### config.mk
export PLATFORM = ihp-sg13g2
export DESIGN_NAME = bcd_page_sequencer_flat
export DESIGN_NICKNAME = d
export VERILOG_FILES = /design/src/rtl/bcd_page_sequencer_pkg.sv /design/src/rtl/bcd_page_sequencer_if.sv /design/src/rtl/bcd_page_sequencer_lz_blanker.sv /design/src/rtl/bcd_page_sequencer.sv /design/src/flat_wrapper.sv
export SDC_FILE = /design/constraint.sdc
export NUM_CORES = 1
export LEC_CHECK = 0
export BUFFER_PORTS_ARGS = -buffer_cell sg13g2_buf_2
export CAP_MARGIN = 20
export CORE_UTILIZATION = 63
export DETAILED_ROUTE_END_ITERATION = 12
export PLACE_DENSITY_LB_ADDON = 0.05
export SETUP_SLACK_MARGIN = 0.05
export SLEW_MARGIN = 20
export SYNTH_ARGS = -nofsm -noshare
export SYNTH_HDL_FRONTEND = slang
export SYNTH_SLANG_ARGS = --single-unit
### constraint.sdc
create_clock -name clk -period 5 [get_ports clk]
set_input_delay 0.5 -clock clk [delete_from_list [all_inputs] [get_ports clk]]
set_output_delay 0.5 -clock clk [all_outputs]
set_load 0.03 [all_outputs]
### src/rtl/bcd_page_sequencer_pkg.sv
// Shared types and constants for the BCD page sequencer.
// Latency: n/a (types, constants and one pure function only).
// Backpressure: n/a.
package bcd_page_sequencer_pkg;

    // Value shown on a digit position that should stay dark.
    localparam logic [3:0] BLANK_DIGIT = 4'hF;

    // Active-low HEX3 marker patterns, one per display page.
    localparam logic [6:0] HEX3_PAGE_A = 7'b0111111;  // dash
    localparam logic [6:0] HEX3_PAGE_B = 7'b0001000;
    localparam logic [6:0] HEX3_PAGE_C = 7'b0000000;
    localparam logic [6:0] HEX3_PAGE_D = 7'b1000110;

    typedef enum logic [1:0] {
        PAGE_A = 2'd0,
        PAGE_B = 2'd1,
        PAGE_C = 2'd2,
        PAGE_D = 2'd3
    } page_t;

    // ST_INIT exists only between reset release and the first clock edge,
    // so that edge can issue the opening frame_start/conv_start pair.
    typedef enum logic [2:0] {
        ST_INIT    = 3'd0,
        ST_A_WAIT  = 3'd1,
        ST_A_DWELL = 3'd2,
        ST_B       = 3'd3,
        ST_C       = 3'd4,
        ST_D       = 3'd5
    } seq_state_t;

    function automatic logic [6:0] page_marker(input page_t p);
        logic [6:0] m;
        case (p)
            PAGE_A:  m = HEX3_PAGE_A;
            PAGE_B:  m = HEX3_PAGE_B;
            PAGE_C:  m = HEX3_PAGE_C;
            default: m = HEX3_PAGE_D;
        endcase
        return m;
    endfunction

endpackage

### src/rtl/bcd_page_sequencer_if.sv
// Conversion handshake between the page sequencer and the binary-to-BCD converter.
// Latency: conv_done may follow conv_start by any number of cycles; bcd_in valid only with conv_done.
// Backpressure: none; the sequencer bounds the wait with its own timeout.
// Signals: conv_start (request pulse), conv_done (result pulse), bcd_in[35:0] (nine digits, [3:0] = LSD).
interface bcd_page_sequencer_if;
    logic        conv_start;
    logic        conv_done;
    logic [35:0] bcd_in;

    modport master (output conv_start, input conv_done, input bcd_in);
    modport slave  (input conv_start, output conv_done, output bcd_in);
endinterface

### src/rtl/bcd_page_sequencer_lz_blanker.sv
// Replaces leading zero digits of a 9-digit BCD value with the blank code; digit 0 is never blanked.
// Latency: combinational.
// Backpressure: none.
// Ports: raw[35:0] in, blanked[35:0] out.
module lz_blanker
    import bcd_page_sequencer_pkg::*;
(
    input  logic [35:0] raw,
    output logic [35:0] blanked
);

    logic leading;

    // Walk down from the top digit; blanking stops at the first nonzero digit.
    always_comb begin
        blanked = raw;
        leading = 1'b1;
        for (int i = 8; i >= 1; i--) begin
            if (leading && (raw[i*4 +: 4] == 4'd0)) begin
                blanked[i*4 +: 4] = BLANK_DIGIT;
            end else begin
                leading = 1'b0;
            end
        end
    end

endmodule

### src/rtl/bcd_page_sequencer.sv
// Frame scheduler: one BCD conversion per frame, coherent snapshot, four dwell-counted display pages.
// Latency: outputs registered; page outputs change on the edge that changes page.
// Backpressure: hold freezes rotation; page A never exits while a conversion is outstanding (bounded by timeout).
// Ports: clk, rst (async, active high), hold, conv (converter handshake, master side),
//        digits[11:0] (HEX2..HEX0, F = blank), hex3_seg[6:0], page[1:0], frame_start, conv_err (sticky).
module bcd_page_sequencer
    import bcd_page_sequencer_pkg::*;
#(
    parameter int DWELL_CYCLES   = 25_000_000,
    parameter int TIMEOUT_CYCLES = 1024,
    parameter int LZ_BLANK       = 1
) (
    input  logic                        clk,
    input  logic                        rst,
    input  logic                        hold,
    bcd_page_sequencer_if.master        conv,
    output logic [11:0]                 digits,
    output logic [6:0]                  hex3_seg,
    output logic [1:0]                  page,
    output logic                        frame_start,
    output logic                        conv_err
);

    localparam int DW = (DWELL_CYCLES > 2) ? $clog2(DWELL_CYCLES) : 1;
    localparam int TW = (TIMEOUT_CYCLES > 2) ? $clog2(TIMEOUT_CYCLES) : 1;
    localparam logic [DW-1:0] DWELL_LAST = DW'(DWELL_CYCLES - 1);
    localparam logic [TW-1:0] TMO_LAST   = TW'(TIMEOUT_CYCLES - 1);

    seq_state_t     state;
    logic [DW-1:0]  dwell_cnt;
    logic [TW-1:0]  tmo_cnt;
    logic [35:0]    snapshot;
    logic [35:0]    blanked;
    logic [35:0]    snap_next;

    lz_blanker u_lz_blanker (
        .raw     (conv.bcd_in),
        .blanked (blanked)
    );

    assign snap_next = (LZ_BLANK != 0) ? blanked : conv.bcd_in;

    always_ff @(posedge clk or posedge rst) begin
        if (rst) begin
            state           <= ST_INIT;
            page            <= PAGE_A;
            digits          <= {3{BLANK_DIGIT}};
            hex3_seg        <= HEX3_PAGE_A;
            conv.conv_start <= 1'b0;
            frame_start     <= 1'b0;
            conv_err        <= 1'b0;
            snapshot        <= '1;
            dwell_cnt       <= '0;
            tmo_cnt         <= '0;
        end else begin
            conv.conv_start <= 1'b0;
            frame_start     <= 1'b0;

            case (state)
                ST_INIT: begin
                    state           <= ST_A_WAIT;
                    conv.conv_start <= 1'b1;
                    frame_start     <= 1'b1;
                    dwell_cnt       <= '0;
                    tmo_cnt         <= '0;
                end

                ST_A_WAIT: begin
                    tmo_cnt <= tmo_cnt + 1'b1;
                    // Saturate so the dwell credit earned while waiting survives into A_DWELL.
                    if (!hold && (dwell_cnt != DWELL_LAST)) begin
                        dwell_cnt <= dwell_cnt + 1'b1;
                    end
                    // A result arriving on the timeout cycle is still taken.
                    if (conv.conv_done) begin
                        snapshot <= snap_next;
                        state    <= ST_A_DWELL;
                    end else if (tmo_cnt == TMO_LAST) begin
                        conv_err <= 1'b1;
                        state    <= ST_A_DWELL;
                    end
                end

                ST_A_DWELL, ST_B, ST_C, ST_D: begin
                    if (!hold) begin
                        if (dwell_cnt != DWELL_LAST) begin
                            dwell_cnt <= dwell_cnt + 1'b1;
                        end else begin
                            dwell_cnt <= '0;
                            case (state)
                                ST_A_DWELL: begin
                                    state    <= ST_B;
                                    page     <= PAGE_B;
                                    digits   <= snapshot[35:24];
                                    hex3_seg <= page_marker(PAGE_B);
                                end
                                ST_B: begin
                                    state    <= ST_C;
                                    page     <= PAGE_C;
                                    digits   <= snapshot[23:12];
                                    hex3_seg <= page_marker(PAGE_C);
                                end
                                ST_C: begin
                                    state    <= ST_D;
                                    page     <= PAGE_D;
                                    digits   <= snapshot[11:0];
                                    hex3_seg <= page_marker(PAGE_D);
                                end
                                default: begin
                                    // Leaving D opens the next frame.
                                    state           <= ST_A_WAIT;
                                    page            <= PAGE_A;
                                    digits          <= {3{BLANK_DIGIT}};
                                    hex3_seg        <= page_marker(PAGE_A);
                                    tmo_cnt         <= '0;
                                    conv.conv_start <= 1'b1;
                                    frame_start     <= 1'b1;
                                end
                            endcase
                        end
                    end
                end

                default: begin
                    state <= ST_INIT;
                end
            endcase
        end
    end

endmodule

### src/flat_wrapper.sv
// flat-port wrapper written by rule: the top's interface ports become plain ports
module bcd_page_sequencer_flat import bcd_page_sequencer_pkg::*;
#(
    parameter int DWELL_CYCLES   = 25_000_000,
    parameter int TIMEOUT_CYCLES = 1024,
    parameter int LZ_BLANK       = 1
)
  (clk, rst, hold, digits, hex3_seg, page, frame_start, conv_err, conv_conv_start, conv_conv_done, conv_bcd_in);
  bcd_page_sequencer_if conv_i ();
  input  logic clk;
  input  logic rst;
  input  logic hold;
  output logic [11:0] digits;
  output logic [6:0] hex3_seg;
  output logic [1:0] page;
  output logic frame_start;
  output logic conv_err;
  output wire logic [$bits(conv_i.conv_start)-1:0] conv_conv_start;
  input wire logic [$bits(conv_i.conv_done)-1:0] conv_conv_done;
  input wire logic [$bits(conv_i.bcd_in)-1:0] conv_bcd_in;
  assign conv_conv_start = conv_i.conv_start;
  assign conv_i.conv_done = conv_conv_done;
  assign conv_i.bcd_in = conv_bcd_in;
  bcd_page_sequencer #(.DWELL_CYCLES(DWELL_CYCLES), .TIMEOUT_CYCLES(TIMEOUT_CYCLES), .LZ_BLANK(LZ_BLANK)) u_core (.clk(clk), .rst(rst), .hold(hold), .conv(conv_i), .digits(digits), .hex3_seg(hex3_seg), .page(page), .frame_start(frame_start), .conv_err(conv_err));
endmodule
### ihp-sg13g2_excerpts/config.mk
# From ihp-sg13g2/config.mk (excerpt)
# A value set with ?= is a default, which the design's own settings replace.
export DONT_USE_CELLS += \
sg13g2_lgcp_1 \
sg13g2_sighold \
sg13g2_slgcp_1 \
sg13g2_dfrbp_2
export IO_PLACER_V ?= Metal2
export IO_PLACER_H ?= Metal3
export MIN_ROUTING_LAYER    ?= Metal2
export MAX_ROUTING_LAYER    ?= Metal5
### ihp-sg13g2_excerpts/tech.lef
# From ihp-sg13g2/lef/sg13g2_tech.lef (excerpt)
LAYER Metal1
  TYPE ROUTING ;
  DIRECTION HORIZONTAL ;
  PITCH 0.42 ;
  WIDTH 0.16 ;
END Metal1
LAYER Metal2
  TYPE ROUTING ;
  DIRECTION VERTICAL ;
  PITCH 0.48 ;
  WIDTH 0.20 ;
END Metal2
LAYER Metal3
  TYPE ROUTING ;
  DIRECTION HORIZONTAL ;
  PITCH 0.42 ;
  WIDTH 0.20 ;
END Metal3
LAYER Metal4
  TYPE ROUTING ;
  DIRECTION VERTICAL ;
  PITCH 0.48 ;
  WIDTH 0.20 ;
END Metal4
LAYER Metal5
  TYPE ROUTING ;
  DIRECTION HORIZONTAL ;
  PITCH 0.42 ;
  WIDTH 0.20 ;
END Metal5
# From ihp-sg13g2/lef/sg13g2_stdcell.lef (excerpt)
SITE CoreSite
  CLASS CORE ;
  SIZE 0.48 BY 3.78 ;
END CoreSite
### ihp-sg13g2_excerpts/setRC.tcl
# From ihp-sg13g2/setRC.tcl (excerpt)
# Resistance in kohm and capacitance in pF, per um of wire. Final timing uses extracted values instead.
set_layer_rc -layer Metal2 -resistance 2.53519E-03 -capacitance 1.69121E-04
set_layer_rc -layer Metal3 -resistance 1.54329E-03 -capacitance 1.82832E-04
set_layer_rc -layer Metal4 -resistance 6.31424E-04 -capacitance 1.66454E-04
set_layer_rc -layer Metal5 -resistance 6.84051E-04 -capacitance 8.57431E-05
set_wire_rc -signal -resistance 2.07259E-03 -capacitance 1.73072E-04
set_wire_rc -clock -resistance 2.48603E-03 -capacitance 1.44812E-04
### ihp-sg13g2_excerpts/cells.lib
/* Excerpt of the cell library that the flow read, with its values unchanged. It holds, for a
   selection of cell families, the type with the most instances after synthesis of the first run. It
   also covers part of the worst setup path after layout of the first run. Some of that path's arcs
   have their delay table, with only the index points near the path's slews and loads. Further
   tables are examples, with their first few index points only. Other cells, attributes and tables
   are omitted. */
/* ihp-sg13g2/lib/sg13g2_stdcell_typ_1p20V_25C.lib */
library (sg13g2_stdcell_typ_1p20V_25C) {
  delay_model : table_lookup;
  capacitive_load_unit (1,pf);
  leakage_power_unit : "1pW";
  time_unit : "1ns";
  voltage_unit : "1V";
  nom_temperature : 25;
  nom_voltage : 1.2;
  operating_conditions (sg13g2_stdcell_typ_1p20V_25C) {
    process : 1;
    temperature : 25;
    voltage : 1.2;
  }
  power_lut_template (POWER_7x7ds1) {
    variable_1 : input_transition_time;
    variable_2 : total_output_net_capacitance;
  }
  lu_table_template (TIMING_DELAY_7x7ds1) {
    variable_1 : input_net_transition;
    variable_2 : total_output_net_capacitance;
  }
  power_lut_template (passive_POWER_7x1ds1) {
    variable_1 : input_transition_time;
  }
  cell (sg13g2_a21oi_1) {
    area : 9.072;
    pin (Y) {
      direction : "output";
      function : "!((A1*A2)+B1)";
      timing () {
        related_pin : "A1";
        timing_sense : negative_unate;
        timing_type : combinational;
        cell_rise (TIMING_DELAY_7x7ds1) {
          index_1 ("0.0966, 0.174");
          index_2 ("0.001, 0.0234, 0.039");
          values ( \
            "0.0726478, 0.211162, 0.301619", \
            "0.0867366, 0.238452, 0.33006" \
          );
        }
      }
    }
    pin (A1) {
      direction : "input";
      capacitance : 0.00301392;
    }
    pin (A2) {
      direction : "input";
      capacitance : 0.00304949;
    }
    pin (B1) {
      direction : "input";
      capacitance : 0.00287829;
    }
  }
  cell (sg13g2_buf_1) {
    area : 7.2576;
    pin (X) {
      direction : "output";
      function : "A";
      timing () {
        related_pin : "A";
        timing_sense : positive_unate;
        timing_type : combinational;
        cell_rise (TIMING_DELAY_7x7ds1) {
          index_1 ("0.0966, 0.174, 0.3294, 0.6408");
          index_2 ("0.001, 0.0234, 0.039");
          values ( \
            "0.0829743, 0.149228, 0.192875", \
            "0.103788, 0.170779, 0.214343", \
            "0.132908, 0.202704, 0.246186", \
            "0.172056, 0.249008, 0.292117" \
          );
        }
      }
    }
    pin (A) {
      direction : "input";
      capacitance : 0.00226339;
    }
  }
  cell (sg13g2_dfrbpq_1) {
    area : 48.9888;
    cell_leakage_power : 510.516;
    pin (Q) {
      direction : "output";
      function : "IQ";
      timing () {
        related_pin : "CLK";
        timing_sense : non_unate;
        timing_type : rising_edge;
        cell_rise (TIMING_DELAY_7x7ds1) {
          index_1 ("0.0186, 0.0966");
          index_2 ("0.0234, 0.039");
          values ( \
            "0.221556, 0.264872", \
            "0.259702, 0.303134" \
          );
        }
      }
    }
    pin (CLK) {
      direction : "input";
      capacitance : 0.00276968;
      internal_power () {
        rise_power (passive_POWER_7x1ds1) {
          index_1 ("0.0186, 0.0966, 0.174");
          values ( \
            "0.0110468, 0.0106605, 0.0106869" \
          );
        }
      }
    }
    pin (D) {
      direction : "input";
      capacitance : 0.00141962;
    }
    pin (RESET_B) {
      direction : "input";
      capacitance : 0.00508666;
    }
    ff (IQ,IQN) {
      clear : "RESET_B'";
      clocked_on : "CLK";
      next_state : "D";
    }
  }
  cell (sg13g2_nand2_1) {
    area : 7.2576;
    cell_leakage_power : 81.2456;
    pin (Y) {
      direction : "output";
      function : "!(A*B)";
    }
    pin (A) {
      direction : "input";
      capacitance : 0.00288593;
    }
    pin (B) {
      direction : "input";
      capacitance : 0.00297812;
    }
  }
  cell (sg13g2_nand3_1) {
    area : 9.072;
    pin (Y) {
      direction : "output";
      function : "!(A*B*C)";
      timing () {
        related_pin : "C";
        timing_sense : negative_unate;
        timing_type : combinational;
        cell_fall (TIMING_DELAY_7x7ds1) {
          index_1 ("0.174, 0.3294");
          index_2 ("0.001, 0.0234");
          values ( \
            "0.099889, 0.250183", \
            "0.123249, 0.295429" \
          );
        }
      }
    }
    pin (A) {
      direction : "input";
      capacitance : 0.00287977;
    }
    pin (B) {
      direction : "input";
      capacitance : 0.00300949;
    }
    pin (C) {
      direction : "input";
      capacitance : 0.00297917;
    }
  }
  cell (sg13g2_nor3_1) {
    area : 9.072;
    pin (Y) {
      direction : "output";
      function : "!(A+B+C)";
      timing () {
        related_pin : "B";
        timing_sense : negative_unate;
        timing_type : combinational;
        cell_fall (TIMING_DELAY_7x7ds1) {
          index_1 ("0.0966, 0.174, 0.3294");
          index_2 ("0.001, 0.0234");
          values ( \
            "0.0555303, 0.123415", \
            "0.071386, 0.158705", \
            "0.0924749, 0.211859" \
          );
        }
      }
    }
    pin (A) {
      direction : "input";
      capacitance : 0.00301098;
    }
    pin (B) {
      direction : "input";
      capacitance : 0.00302226;
    }
    pin (C) {
      direction : "input";
      capacitance : 0.00289876;
    }
  }
  cell (sg13g2_nor4_2) {
    area : 21.7728;
    pin (Y) {
      direction : "output";
      function : "!(A+B+C+D)";
      timing () {
        related_pin : "D";
        timing_sense : negative_unate;
        timing_type : combinational;
        cell_rise (TIMING_DELAY_7x7ds1) {
          index_1 ("0.174, 0.3294, 0.6408");
          index_2 ("0.001, 0.0468");
          values ( \
            "0.10441, 0.392836", \
            "0.129409, 0.45039", \
            "0.166101, 0.55329" \
          );
        }
      }
    }
    pin (A) {
      direction : "input";
      capacitance : 0.00575888;
    }
    pin (B) {
      direction : "input";
      capacitance : 0.00571716;
    }
    pin (C) {
      direction : "input";
      capacitance : 0.00567206;
    }
    pin (D) {
      direction : "input";
      capacitance : 0.00553397;
    }
  }
  cell (sg13g2_o21ai_1) {
    area : 9.072;
    cell_leakage_power : 126.64;
    pin (Y) {
      direction : "output";
      function : "!((A1+A2)*B1)";
      timing () {
        related_pin : "A1";
        timing_sense : negative_unate;
        timing_type : combinational;
        cell_rise (TIMING_DELAY_7x7ds1) {
          index_1 ("0.0186, 0.0966, 0.174");
          index_2 ("0.001, 0.0234");
          values ( \
            "0.0668415, 0.223627", \
            "0.0953483, 0.256032", \
            "0.113884, 0.283765" \
          );
        }
      }
      internal_power () {
        related_pin : "B1";
        rise_power (POWER_7x7ds1) {
          index_1 ("0.0186, 0.0966, 0.174");
          index_2 ("0.001, 0.0234, 0.039");
          values ( \
            "0.00172614, 0.00224959, 0.00224182", \
            "0.00156982, 0.00200902, 0.00204874", \
            "0.00172095, 0.00186158, 0.00200056" \
          );
        }
      }
    }
    pin (A1) {
      direction : "input";
      capacitance : 0.00337155;
    }
    pin (A2) {
      direction : "input";
      capacitance : 0.0033406;
    }
    pin (B1) {
      direction : "input";
      capacitance : 0.00320963;
    }
  }
}
Cells and area after synthesis of the first run, for the excerpt's cell types:

Instances and area
* dfrbpq_1: number 94, area 4604.9 um^2
* o21ai_1: number 92, area 834.6 um^2
* nand2_1: number 77, area 558.8 um^2
* buf_1: number 31, area 225.0 um^2
* nand3_1: number 28, area 254.0 um^2
* a21oi_1: number 24, area 217.7 um^2
* nor3_1: number 19, area 172.4 um^2
* nor4_2: number 3, area 65.3 um^2
* other types (23): number 206, area 2057.5 um^2
* total: number 574, area 8990.3 um^2

Worst setup path after layout of the first run, arc by arc:

Loads are pin plus wire capacitance. Wire resistance can move a delay away from a plain table lookup.

* kind: reg2reg
* launch clock arrival: 0.3252 ns

Arcs
* dfrbpq_1: timing arc CLK to Q, edges rise to rise, wire delay to the input 0.0000 ns, input transition 0.0336 ns, fanout 7, output load 0.0279 pF, cell delay 0.2410 ns
* nand4_1: timing arc A to Y, edges rise to fall, wire delay to the input 0.0006 ns, input transition 0.1188 ns, fanout 3, output load 0.0159 pF, cell delay 0.2153 ns
* nor4_2: timing arc D to Y, edges fall to rise, wire delay to the input 0.0002 ns, input transition 0.2090 ns, fanout 7, output load 0.0306 pF, cell delay 0.3006 ns
* nand3_1: timing arc C to Y, edges rise to fall, wire delay to the input 0.0004 ns, input transition 0.3160 ns, fanout 4, output load 0.0154 pF, cell delay 0.2306 ns
* a21oi_1: timing arc A1 to Y, edges fall to rise, wire delay to the input 0.0001 ns, input transition 0.1707 ns, fanout 7, output load 0.0350 pF, cell delay 0.3049 ns
* buf_1: timing arc A to X, edges rise to rise, wire delay to the input 0.0006 ns, input transition 0.3068 ns, fanout 8, output load 0.0375 pF, cell delay 0.2372 ns
* buf_1: timing arc A to X, edges rise to rise, wire delay to the input 0.0002 ns, input transition 0.1590 ns, fanout 7, output load 0.0316 pF, cell delay 0.1891 ns
* nor3_1: timing arc B to Y, edges rise to fall, wire delay to the input 0.0004 ns, input transition 0.1348 ns, fanout 1, output load 0.0052 pF, cell delay 0.0780 ns
* o21ai_1: timing arc A1 to Y, edges fall to rise, wire delay to the input 0.0001 ns, input transition 0.0493 ns, fanout 1, output load 0.0038 pF, cell delay 0.0979 ns

* arrival time: 2.2223 ns
* required time: 5.1999 ns
* slack: 2.9775 ns

==> results of run 1 <==
Yosys cell counts (all sizes together) (3+ instances only):
| cell | n |
|---|---|
| inv | 30 |
| dfrbpq | 94 |
| nand2b | 20 |
| nand2 | 78 |
| nand3b | 6 |
| a221oi | 5 |
| and4 | 7 |
| nor2 | 30 |
| nand3 | 28 |
| a21o | 21 |
| o21ai | 92 |
| nor4 | 16 |
| a21oi | 25 |
| nor2b | 9 |
| and2 | 11 |
| or2 | 11 |
| nand4 | 15 |
| buf | 43 |
| mux2 | 5 |
| nor3 | 20 |
| or3 | 3 |
sequential cells by signal (all words and copies together), names as in the netlist:
register,cells
u_core.conv_err,1
u_core.tmo_cnt,10
u_core.page,2
u_core.snapshot,36
u_core.hex3_seg,4
u_core.state,3
u_core.dwell_cnt,25
u_core.frame_start,1
u_core.digits,12
stage by stage:
stage | setup WS (ps) | total power (W)
after floorplan | 2670 | 0.00108
after global placement | 3060 | 0.00110
after detailed placement | 3000 | 0.00110
after CTS | 3030 | 0.00152
after global routing | 2770 | 0.00156
final | 2980 | 0.00152
cell families (layout without fill, tap and decap cells):
kind of cell | Yosys count | count (layout)
DFF | 94 | 94
xor gates and xnor gates | 1 | 1
AOI/OAI and AO/OA | 145 | 145
muxes | 5 | 5
and+or+nand+nor | 256 | 256
buffers and inverters | 73 | 156
worst max-delay path: cells and delay by family, from the launching register on:
family	cells	cell delay, ps
AND/OR/NAND/NOR	4	830
buffers and inverters	2	430
AO/OA/AOI/OAI	2	400
flip-flops	1	240
cell type report:
type / instances / area (um^2) / area share, %
clock buffer: 17 / 392 / 3.96
clock inverter: 2 / 10.9 / 0.110
inverter: 30 / 163 / 1.65
multi-input combinational: 407 / 3840 / 38.8
sequential: 94 / 4600 / 46.5
timing repair buffer: 107 / 891 / 9.00
layer usage:
metal / vias to the layer above / wire length [um]
Metal3: 122 / 7240
Metal4: 5 / 543
Metal2: 2028 / 8650
Metal1: 2215 / -
Metal5: - / 27
placed cells by master (no fill, tap or decap), types with 2 or more instances in the layout:
| master | instances |
|---|---|
| mux2_1 | 5 |
| nor2b_1 | 9 |
| dfrbpq_1 | 94 |
| nand3b_1 | 6 |
| a21oi_1 | 24 |
| a22oi_1 | 2 |
| and4_1 | 7 |
| nor4_2 | 3 |
| nor3_1 | 19 |
| inv_1 | 32 |
| buf_2 | 63 |
| buf_8 | 16 |
| and2_1 | 11 |
| nor4_1 | 13 |
| or3_1 | 3 |
| nand2_1 | 77 |
| a21o_1 | 21 |
| nor2_1 | 30 |
| nand2b_1 | 20 |
| and3_1 | 2 |
| o21ai_1 | 92 |
| nand4_1 | 15 |
| buf_1 | 44 |
| or2_1 | 11 |
| a221oi_1 | 5 |
| nand3_1 | 28 |
final timing paths:
check                                                 startpoint                               end  cells past startpoint
worst max-delay path            u_core.dwell_cnt[11]$_DFFE_PP0P_  u_core.dwell_cnt[22]$_DFFE_PP0P_                      8
worst min register to register    u_core.snapshot[9]$_DFFE_PP1P_    u_core.snapshot[9]$_DFFE_PP1P_                      2
worst min-delay path              u_core.snapshot[9]$_DFFE_PP1P_    u_core.snapshot[9]$_DFFE_PP1P_                      2
worst max register to register  u_core.dwell_cnt[11]$_DFFE_PP0P_  u_core.dwell_cnt[22]$_DFFE_PP0P_                      8
max in group asynchronous                                    rst      u_core.frame_start$_DFF_PP0_                      6
min in group asynchronous                                    rst    u_core.snapshot[0]$_DFFE_PP1P_                      2
power by group:
part           switching, W  internal, W
Clock              0.000182     0.000242
Sequential        0.0000161      0.00103
Combinational     0.0000287    0.0000214
Total              0.000226      0.00129
==> impl_metrics.tcl, run 1 <==
set metrics [dict create \
    rrSetupSlack_ps 2980 \
    finalHoldViolCount 0 \
    numPortBuffers 63 \
    taps 0 \
    yosysWarnings 1 \
    grtUsagemetal2_pct 23.8 \
    synthFlopType "dfrbpq_1" \
    p_per_area_nw_per_um2 153 \
    placed_area_um2 9500 \
    antenna_cells 0 \
    syn2layout_area_growth_pct 10.1 \
    fin_cells 657 \
    violations "fanout limit" \
    postLayoutCellArea_um2 9900 \
    synthCells 574 \
    syn_area_um2 8990 \
    cts_tree "built" \
    crit_path_start_kind "register" \
    synth_comb_area_leader "simple AND/OR/NAND/NOR gates" \
    die_w_um 154 \
    rsz0062_at_grt "false" \
    status "finished with violations" \
    htree_num_levels 4 \
    setup_viol 0 \
    numCtsBuffers 17 \
    top_usage_layer "Metal2" \
    ctsLongestPathBuffers 2 \
    core_area_um2 13900 \
    grt_pass1_wl_um 26700 \
    cp_slowest_cell "nor4_2" \
    drt_iter0_markers 284 \
    fillers 669 \
    timing.final.crit_share_pct 40.4 \
    max_slew_margin_pct 77.3 \
    syn-mean-instance-area_um2 15.7 \
    die_h_um 154 \
    crit_top_cell "buf_1" \
    place_hpwl_um 12900 \
    worst-path-max-fanout 8 \
    grt_util_all_layers_pct 9.50 \
    drc 0 \
    syn_nets 614 \
    drv_fanout 1 \
    postCtsSetupRepairBufs 0 \
    fmax_mhz 494 \
    whs_ps 284 \
    tns_ps 0 \
    worst_pin_slew_ps 569 \
    ys_ff_latch 94 \
    clkLatencyLatePin_ps 330 \
    drive_above_1_share_pct 13.1 \
    setup.worst_path.end_class "register" \
    synthMuxAreaShare_pct 1.01 \
    first_global_vias 4381 \
    dieArea_um2 23900 \
    ys_seq_area_share_pct 51.2 \
    grt_use_metal3_pct 15.1 \
    place.gp.congestion 0.532 \
    final_util_pct 71.0 \
    start_util_pct 64.5 \
    max_stage_delay_ps 300 \
    cts_root_buffer "buf_4" \
    crit_chain "nand4_1 -> nor4_2 -> nand3_1 -> a21oi_1 -> buf_1 -> buf_1 -> nor3_1 -> o21ai_1" \
    period_minus_slack_ps 2020 \
    route.vias.total 4370 \
    cp.arrival_ps 2220 \
    p_leak_nw 304 \
    fin_nets 697 \
    firstDrtPassIters 5 \
    routed_via_density 6.65 \
    cts-hold-fix-buffers 0 \
    synth_area_leaders "dfrbpq_1 51%, o21ai_1 9.3%, nand2_1 6.2%" \
    cap_violations 0 \
    cts_resized 0 \
    antenna_found_initial 0 \
    dp_cells 638 \
    slew_viol_final 0 \
    clkTransAtPathRegs_ps 40 \
    routed_wl_um 16500 \
    wl_per_cell_um 25.1 \
    synth_compound_area_share_pct 15.9 \
    synth-simple-area-share_pct 25.6 \
    skew_ps 4.33 \
    synth-xor-area-share_pct 0.161 \
    grt.overflow.total 0 \
    worstSetupPathType "register to register" \
    cts.sinks 94 \
    hold_path_class "register to register" \
    ir_worst_vdd_v 0.00248 \
    grt_max_degree 17 \
    placementRows 31 \
    synth.largest_area_cell "dfrbpq_1" \
    io_pins 64 \
    ys_types 31 \
    synth_top_area_share_pct 51.2 \
    crit_required_ps 5200 \
    ant_nets 0 \
    grt.metal4_usage_pct 0.0192 \
]
No activity file was read; power rests on OpenSTA's default activity.
==> run 2, diff against run 1 <==
--- a/config.mk
+++ b/config.mk
@@ -7,7 +7,7 @@
 export LEC_CHECK = 0
 export BUFFER_PORTS_ARGS = -buffer_cell sg13g2_buf_2
 export CAP_MARGIN = 20
-export CORE_UTILIZATION = 63
+export CORE_UTILIZATION = 53
 export DETAILED_ROUTE_END_ITERATION = 12
 export PLACE_DENSITY_LB_ADDON = 0.05
 export SETUP_SLACK_MARGIN = 0.05
==> constraint.sdc (replaced) <==
create_clock -name clk -period 1.8 [get_ports clk]
set_input_delay 0.18 -clock clk [delete_from_list [all_inputs] [get_ports clk]]
set_output_delay 0.18 -clock clk [all_outputs]
set_load 0.03 [all_outputs]
==> run 2 against run 1 <==
Effect of this change: the flow still finishes with violations (fanout limit); via count shrank 0.21%; sequential power grew to 2.8 times the previous value; setup slack lost 2800 ps; global-route usage shrank 0.85 points; critical path type unchanged; critical endpoint is now u_core.dwell_cnt[13]$_DFFE_PP0P_; largest power group unchanged.
==> impl_metrics.tcl, run 2 (same netlist as run 1, synthesis figures left out) <==
set metrics [dict create \
    status "finished with violations" \
    violations "fanout limit" \
    place.gp.congestion 0.521 \
    dp_slack_ps 149 \
    routed_via_density 6.27 \
    worst_pin_slew_ps 356 \
    grt.overflow.total 0 \
    drv_fanout 1 \
    place_hpwl_um 12900 \
    core_area_um2 16700 \
    grt_max_degree 17 \
    io_pins 64 \
    setup.worst_path.end_class "register" \
    finalHoldViolCount 0 \
    taps 0 \
    rsz0062_at_grt "false" \
    largest_register_ffs 36 \
    max_slew_margin_pct 85.8 \
    grt_pass1_wl_um 27400 \
    tns_ps 0 \
    largestRegisters "u_core.snapshot (36), u_core.dwell_cnt (25), u_core.digits (12)" \
    fmax_mhz 611 \
    crit_path_start_kind "register" \
    p_leak_nw 441 \
    routed_wl_um 16800 \
    worstSetupPathType "register to register" \
    clkTransAtPathRegs_ps 30 \
    cts_tree "built" \
    wl_per_cell_um 24.2 \
    drc 0 \
    final_cell_mix "94 x dfrbpq_1, 92 x o21ai_1, 77 x nand2_1" \
    htree_num_levels 4 \
    setup_viol 0 \
    hold_path_class "primary input to register" \
    timing.final.crit_share_pct 90.9 \
    cp_slowest_cell "dfrbpq_1" \
    placementRows 34 \
    crit_top_cell "a21oi_1" \
    max_stage_delay_ps 230 \
    antenna_found_initial 0 \
    fin_ws_ps 164 \
    cp.arrival_ps 1840 \
    antenna_cells 0 \
    first_global_vias 4536 \
    numCtsBuffers 17 \
    final_common_cell "dfrbpq_1" \
    clkLatencyLatePin_ps 330 \
    route.vias.total 4361 \
    start_util_pct 54.0 \
    dieArea_um2 27300 \
    period_minus_slack_ps 1640 \
    regMostFlops "u_core.snapshot" \
    drive_above_1_share_pct 12.8 \
    firstDrtPassIters 4 \
    crit_required_ps 2010 \
    whs_ps 17.0 \
    worst-path-max-fanout 8 \
    ir_worst_vdd_v 0.00781 \
    fin_nets 736 \
    p_per_area_nw_per_um2 409 \
    cts.sinks 94 \
    die_h_um 165 \
    placed_area_um2 9600 \
    grt_util_all_layers_pct 8.64 \
    skew_ps 5.14 \
    crit_buf_inv 2 \
    numPortBuffers 63 \
    ant_nets 0 \
    postLayoutCellArea_um2 10400 \
    drt_iter0_markers 203 \
    cts_resized 0 \
    die_w_um 165 \
    ctsLongestPathBuffers 2 \
    crit_chain "nand4_1 -> nor4_2 -> buf_2 -> nand3_1 -> a21oi_1 -> buf_1 -> or3_1 -> a21oi_1" \
    cts_root_buffer "buf_4" \
    cp_top_family "simple AND/OR/NAND/NOR gates" \
    slew_viol_final 0 \
    syn2layout_area_growth_pct 15.7 \
    cap_violations 0 \
]
## run 2: cell type report
cell class | instances | area (um^2)
clock buffer | 17 | 392
sequential | 94 | 4600
timing repair buffer | 146 | 1390
clock inverter | 2 | 10.9
fill | 903 | 6250
multi-input combinational | 407 | 3840
inverter | 30 | 165
## run 2: per-layer routing
layer	part of all wire, %	up-vias	global-route usage (%)	routed length, um
Metal2	50	1992	20.5	8470
Metal4	2.8	0	0	475
Metal5	0	-	0	0
Metal1	-	2303	-	-
Metal3	47	66	14.6	7890
## run 2: final timing paths
kind                                                  start                          endpoint  slack [ps]  depth (start not counted)
setup reg to reg           u_core.dwell_cnt[11]$_DFFE_PP0P_  u_core.dwell_cnt[13]$_DFFE_PP0P_         160                          8
hold reg to reg                 u_core.conv_err$_DFFE_PP0P_       u_core.conv_err$_DFFE_PP0P_         280                          1
hold / removal                              conv_bcd_in[19]   u_core.snapshot[19]$_DFFE_PP1P_          20                          2
max in group asynchronous                               rst   u_core.snapshot[21]$_DFFE_PP1P_        1150                          4
min in group asynchronous                               rst      u_core.digits[6]$_DFFE_PP1P_         100                          2
setup / recovery           u_core.dwell_cnt[11]$_DFFE_PP0P_  u_core.dwell_cnt[13]$_DFFE_PP0P_         160                          8
## run 2: timing repair
item                                    in CTS  in global routing
setup buffers                                0                  2
hold endpoints to repair                    23                  0
endpoints found under the setup margin       0                 37
hold buffers                                23                  0
## run 2: where the power goes
group | switching [W] | internal [W]
clock network | 0.000514 | 0.000673
registers | 0.0000447 | 0.00285
logic | 0.0000868 | 0.0000886
## run 2: metrics by stage
stage	utilization, %	total power (W)	instances
final	62.5	0.00426	696
after global routing	62.5	0.00437	696
after CTS	62.3	0.00427	694
after detailed placement	57.6	0.00307	652
after global placement	57.6	0.00306	652
after floorplan	-	0.00300	574
==> run 3, diff against run 2 <==
--- a/config.mk
+++ b/config.mk
@@ -14,4 +14,5 @@
 export SLEW_MARGIN = 20
 export SYNTH_ARGS = -nofsm -noshare
 export SYNTH_HDL_FRONTEND = slang
+export SYNTH_HIERARCHICAL = 1
 export SYNTH_SLANG_ARGS = --single-unit
==> run 3 against run 2 <==
Effect of this change: the flow still finishes with violations (fanout limit); routed wire length up 4.1%; clock skew down 2.4 ps; synthesized area up 5.0%; via count up 4.0%; register-to-register slack better by 60 ps.
==> impl_metrics.tcl, run 3 <==
set metrics [dict create \
    fmax_mhz 633 \
    p_leak_nw 467 \
    final_common_cell "dfrbpq_1" \
    max_slew_margin_pct 82.6 \
    clkLatencyLatePin_ps 330 \
    syn_nets 638 \
    routed_wl_um 17500 \
    cap_violations 0 \
    place.gp.congestion 0.525 \
    core_area_um2 17100 \
    ys_types 35 \
    cp.arrival_ps 1790 \
    setup.worst_path.end_class "register" \
    rsz0062_at_grt "false" \
    crit_path_start_kind "register" \
    largestRegisters "u_core/snapshot (36), u_core/dwell_cnt (25), u_core/digits (12)" \
    synthFlopType "dfrbpq_1" \
    synth_area_leaders "dfrbpq_1 49%, o21ai_1 8.4%, mux2_1 5.2%" \
    routed_via_density 6.48 \
    grt_util_all_layers_pct 8.56 \
    grt_pass1_wl_um 28300 \
    cts_root_buffer "buf_4" \
    ant_nets 0 \
    skew_ps 2.74 \
    min_from "conv_bcd_in[22]" \
    drc 0 \
    place_hpwl_um 14000 \
    ys_seq_area_share_pct 48.8 \
    grt.metal4_usage_pct 0 \
    drv_fanout 1 \
    io_pins 64 \
    placementRows 34 \
    ctsLongestPathBuffers 2 \
    postCtsSetupRepairBufs 0 \
    numCtsBuffers 17 \
    firstDrtPassIters 4 \
    drt_iter0_markers 244 \
    slew_viol_final 0 \
    synth.largest_area_cell "dfrbpq_1" \
    route.vias.total 4536 \
    first_global_vias 4542 \
    p_per_area_nw_per_um2 571 \
    rrSetupSlack_ps 220 \
    yosysMostFrequentCell "dfrbpq_1" \
    cts.sinks 94 \
    crit_start "u_core/dwell_cnt[17]$_DFFE_PP0P_" \
    die_h_um 168 \
    grtUsagemetal2_pct 22.3 \
    syn_area_um2 9440 \
    violations "fanout limit" \
    taps 0 \
    die_w_um 168 \
    htree_num_levels 4 \
    grt.overflow.total 0 \
    numPortBuffers 63 \
    hold_path_class "primary input to register" \
    grt_use_metal3_pct 13.0 \
    top_usage_layer "Metal2" \
    worst-path-max-fanout 7 \
    period_minus_slack_ps 1580 \
    finalHoldViolCount 0 \
    clkTransAtPathRegs_ps 30 \
    antenna_cells 0 \
    worstSetupPathType "register to register" \
    syn2layout_area_growth_pct 11.9 \
    dieArea_um2 28400 \
    postLayoutCellArea_um2 10600 \
    ir_worst_vdd_v 0.0132 \
    timing.final.crit_share_pct 87.8 \
    synth_top_area_share_pct 48.8 \
    wl_per_cell_um 25.0 \
    drive_above_1_share_pct 14.7 \
    cts_tree "built" \
    start_util_pct 55.3 \
    synth_commonest_cells "94 x dfrbpq_1, 87 x o21ai_1, 58 x nand2_1" \
    ys_ff_latch 94 \
    fin_nets 740 \
    crit_required_ps 2010 \
    worst_pin_slew_ps 435 \
    synthCells 598 \
    yosysWarnings 5 \
    r2r-start "u_core/dwell_cnt[17]$_DFFE_PP0P_" \
    tns_ps 0 \
    syn-mean-instance-area_um2 15.8 \
    grt_max_degree 17 \
    antenna_found_initial 0 \
    largest_register_ffs 36 \
    placed_area_um2 10100 \
    setup_viol 0 \
    final_cell_mix "94 x dfrbpq_1, 87 x o21ai_1, 66 x buf_2" \
    regMostFlops "u_core/snapshot" \
    status "finished with violations" \
    whs_ps 52.7 \
]
[run 3: cell count changes in the layout (fill, tap and decap cells not counted), sizes merged, moves of 6 or more]
cell	before	now
xnor2	1	7
nand4	15	30
nand3	28	45
nor2b	9	1
nor2	30	36
xor2	0	10
nand2	78	58
mux2	5	27
inv	32	44
buf	140	146
a21o	21	9
dlygate4sd3	23	4
a21oi	25	16
[run 3: final timing paths]
path,to,cells after the start
setup / recovery,u_core/digits[9]$_DFFE_PP1P_,7
hold / removal,u_core/snapshot[22]$_DFFE_PP1P_,3
setup reg to reg,u_core/digits[9]$_DFFE_PP1P_,7
hold reg to reg,u_core/snapshot[20]$_DFFE_PP1P_,2
max in group asynchronous,u_core/snapshot[0]$_DFFE_PP1P_,4
min in group asynchronous,u_core/digits[3]$_DFFE_PP1P_,2
[run 3: power by group]
part           switching, W  internal [W]
logic              0.000617      0.000484
registers          0.000242       0.00351
clock network      0.000501      0.000673
total               0.00136       0.00467
[run 3: final cells by class]
| class | count | area, um^2 |
|---|---|---|
| inverters | 42 | 230 |
| fillers | 887 | 6520 |
| flip-flops and latches | 94 | 4600 |
| clock buffers | 17 | 392 |
| repair buffers | 133 | 1140 |
| clock inverters | 2 | 10.9 |
| multi-input cells | 412 | 4190 |
[run 3: worst max-delay path, cell delays in order (launching register included)]
cell      delay [ps]
dfrbpq_1         210
nor4_1           250
nand4_1          220
nor3_2           140
buf_1            190
buf_1            200
mux2_1           210
nand3_1           40
[run 3: per-layer routing]
| layer | share of wire [%] | wire length (um) |
|---|---|---|
| Metal2 | 54 | 9430 |
| Metal3 | 43 | 7470 |
| Metal4 | 3.5 | 610 |
| Metal5 | 0 | 0 |
[run 3: kinds of logic (layout without fill, tap and decap cells)]
group	count (synthesis)	in the layout	synth area share (%)
buffers and inverters	92	194	6.92
and+or+nand+nor	252	252	24.9
muxes	27	27	5.19
AOI/OAI and AO/OA	116	116	11.6
DFF	94	94	48.8
xor gates and xnor gates	17	17	2.61
[run 3: per-stage QoR]
| stage | cells | power [W] | worst slack (ps) | util [%] |
|---|---|---|---|---|
| finish | 700 | 0.00603 | 220 | 61.8 |
| floorplan | 598 | 0.00454 | 529 | - |
| global route | 700 | 0.00632 | 97.6 | 61.8 |
| global placement | 677 | 0.00482 | 348 | 59.1 |
| detailed placement | 677 | 0.00487 | 262 | 59.1 |
| CTS | 700 | 0.00606 | 259 | 61.8 |
[run 3: what timing repair did]
action,in CTS,in global routing
hold buffers,4,0
resized for setup,0,0
hold endpoints to repair,4,0
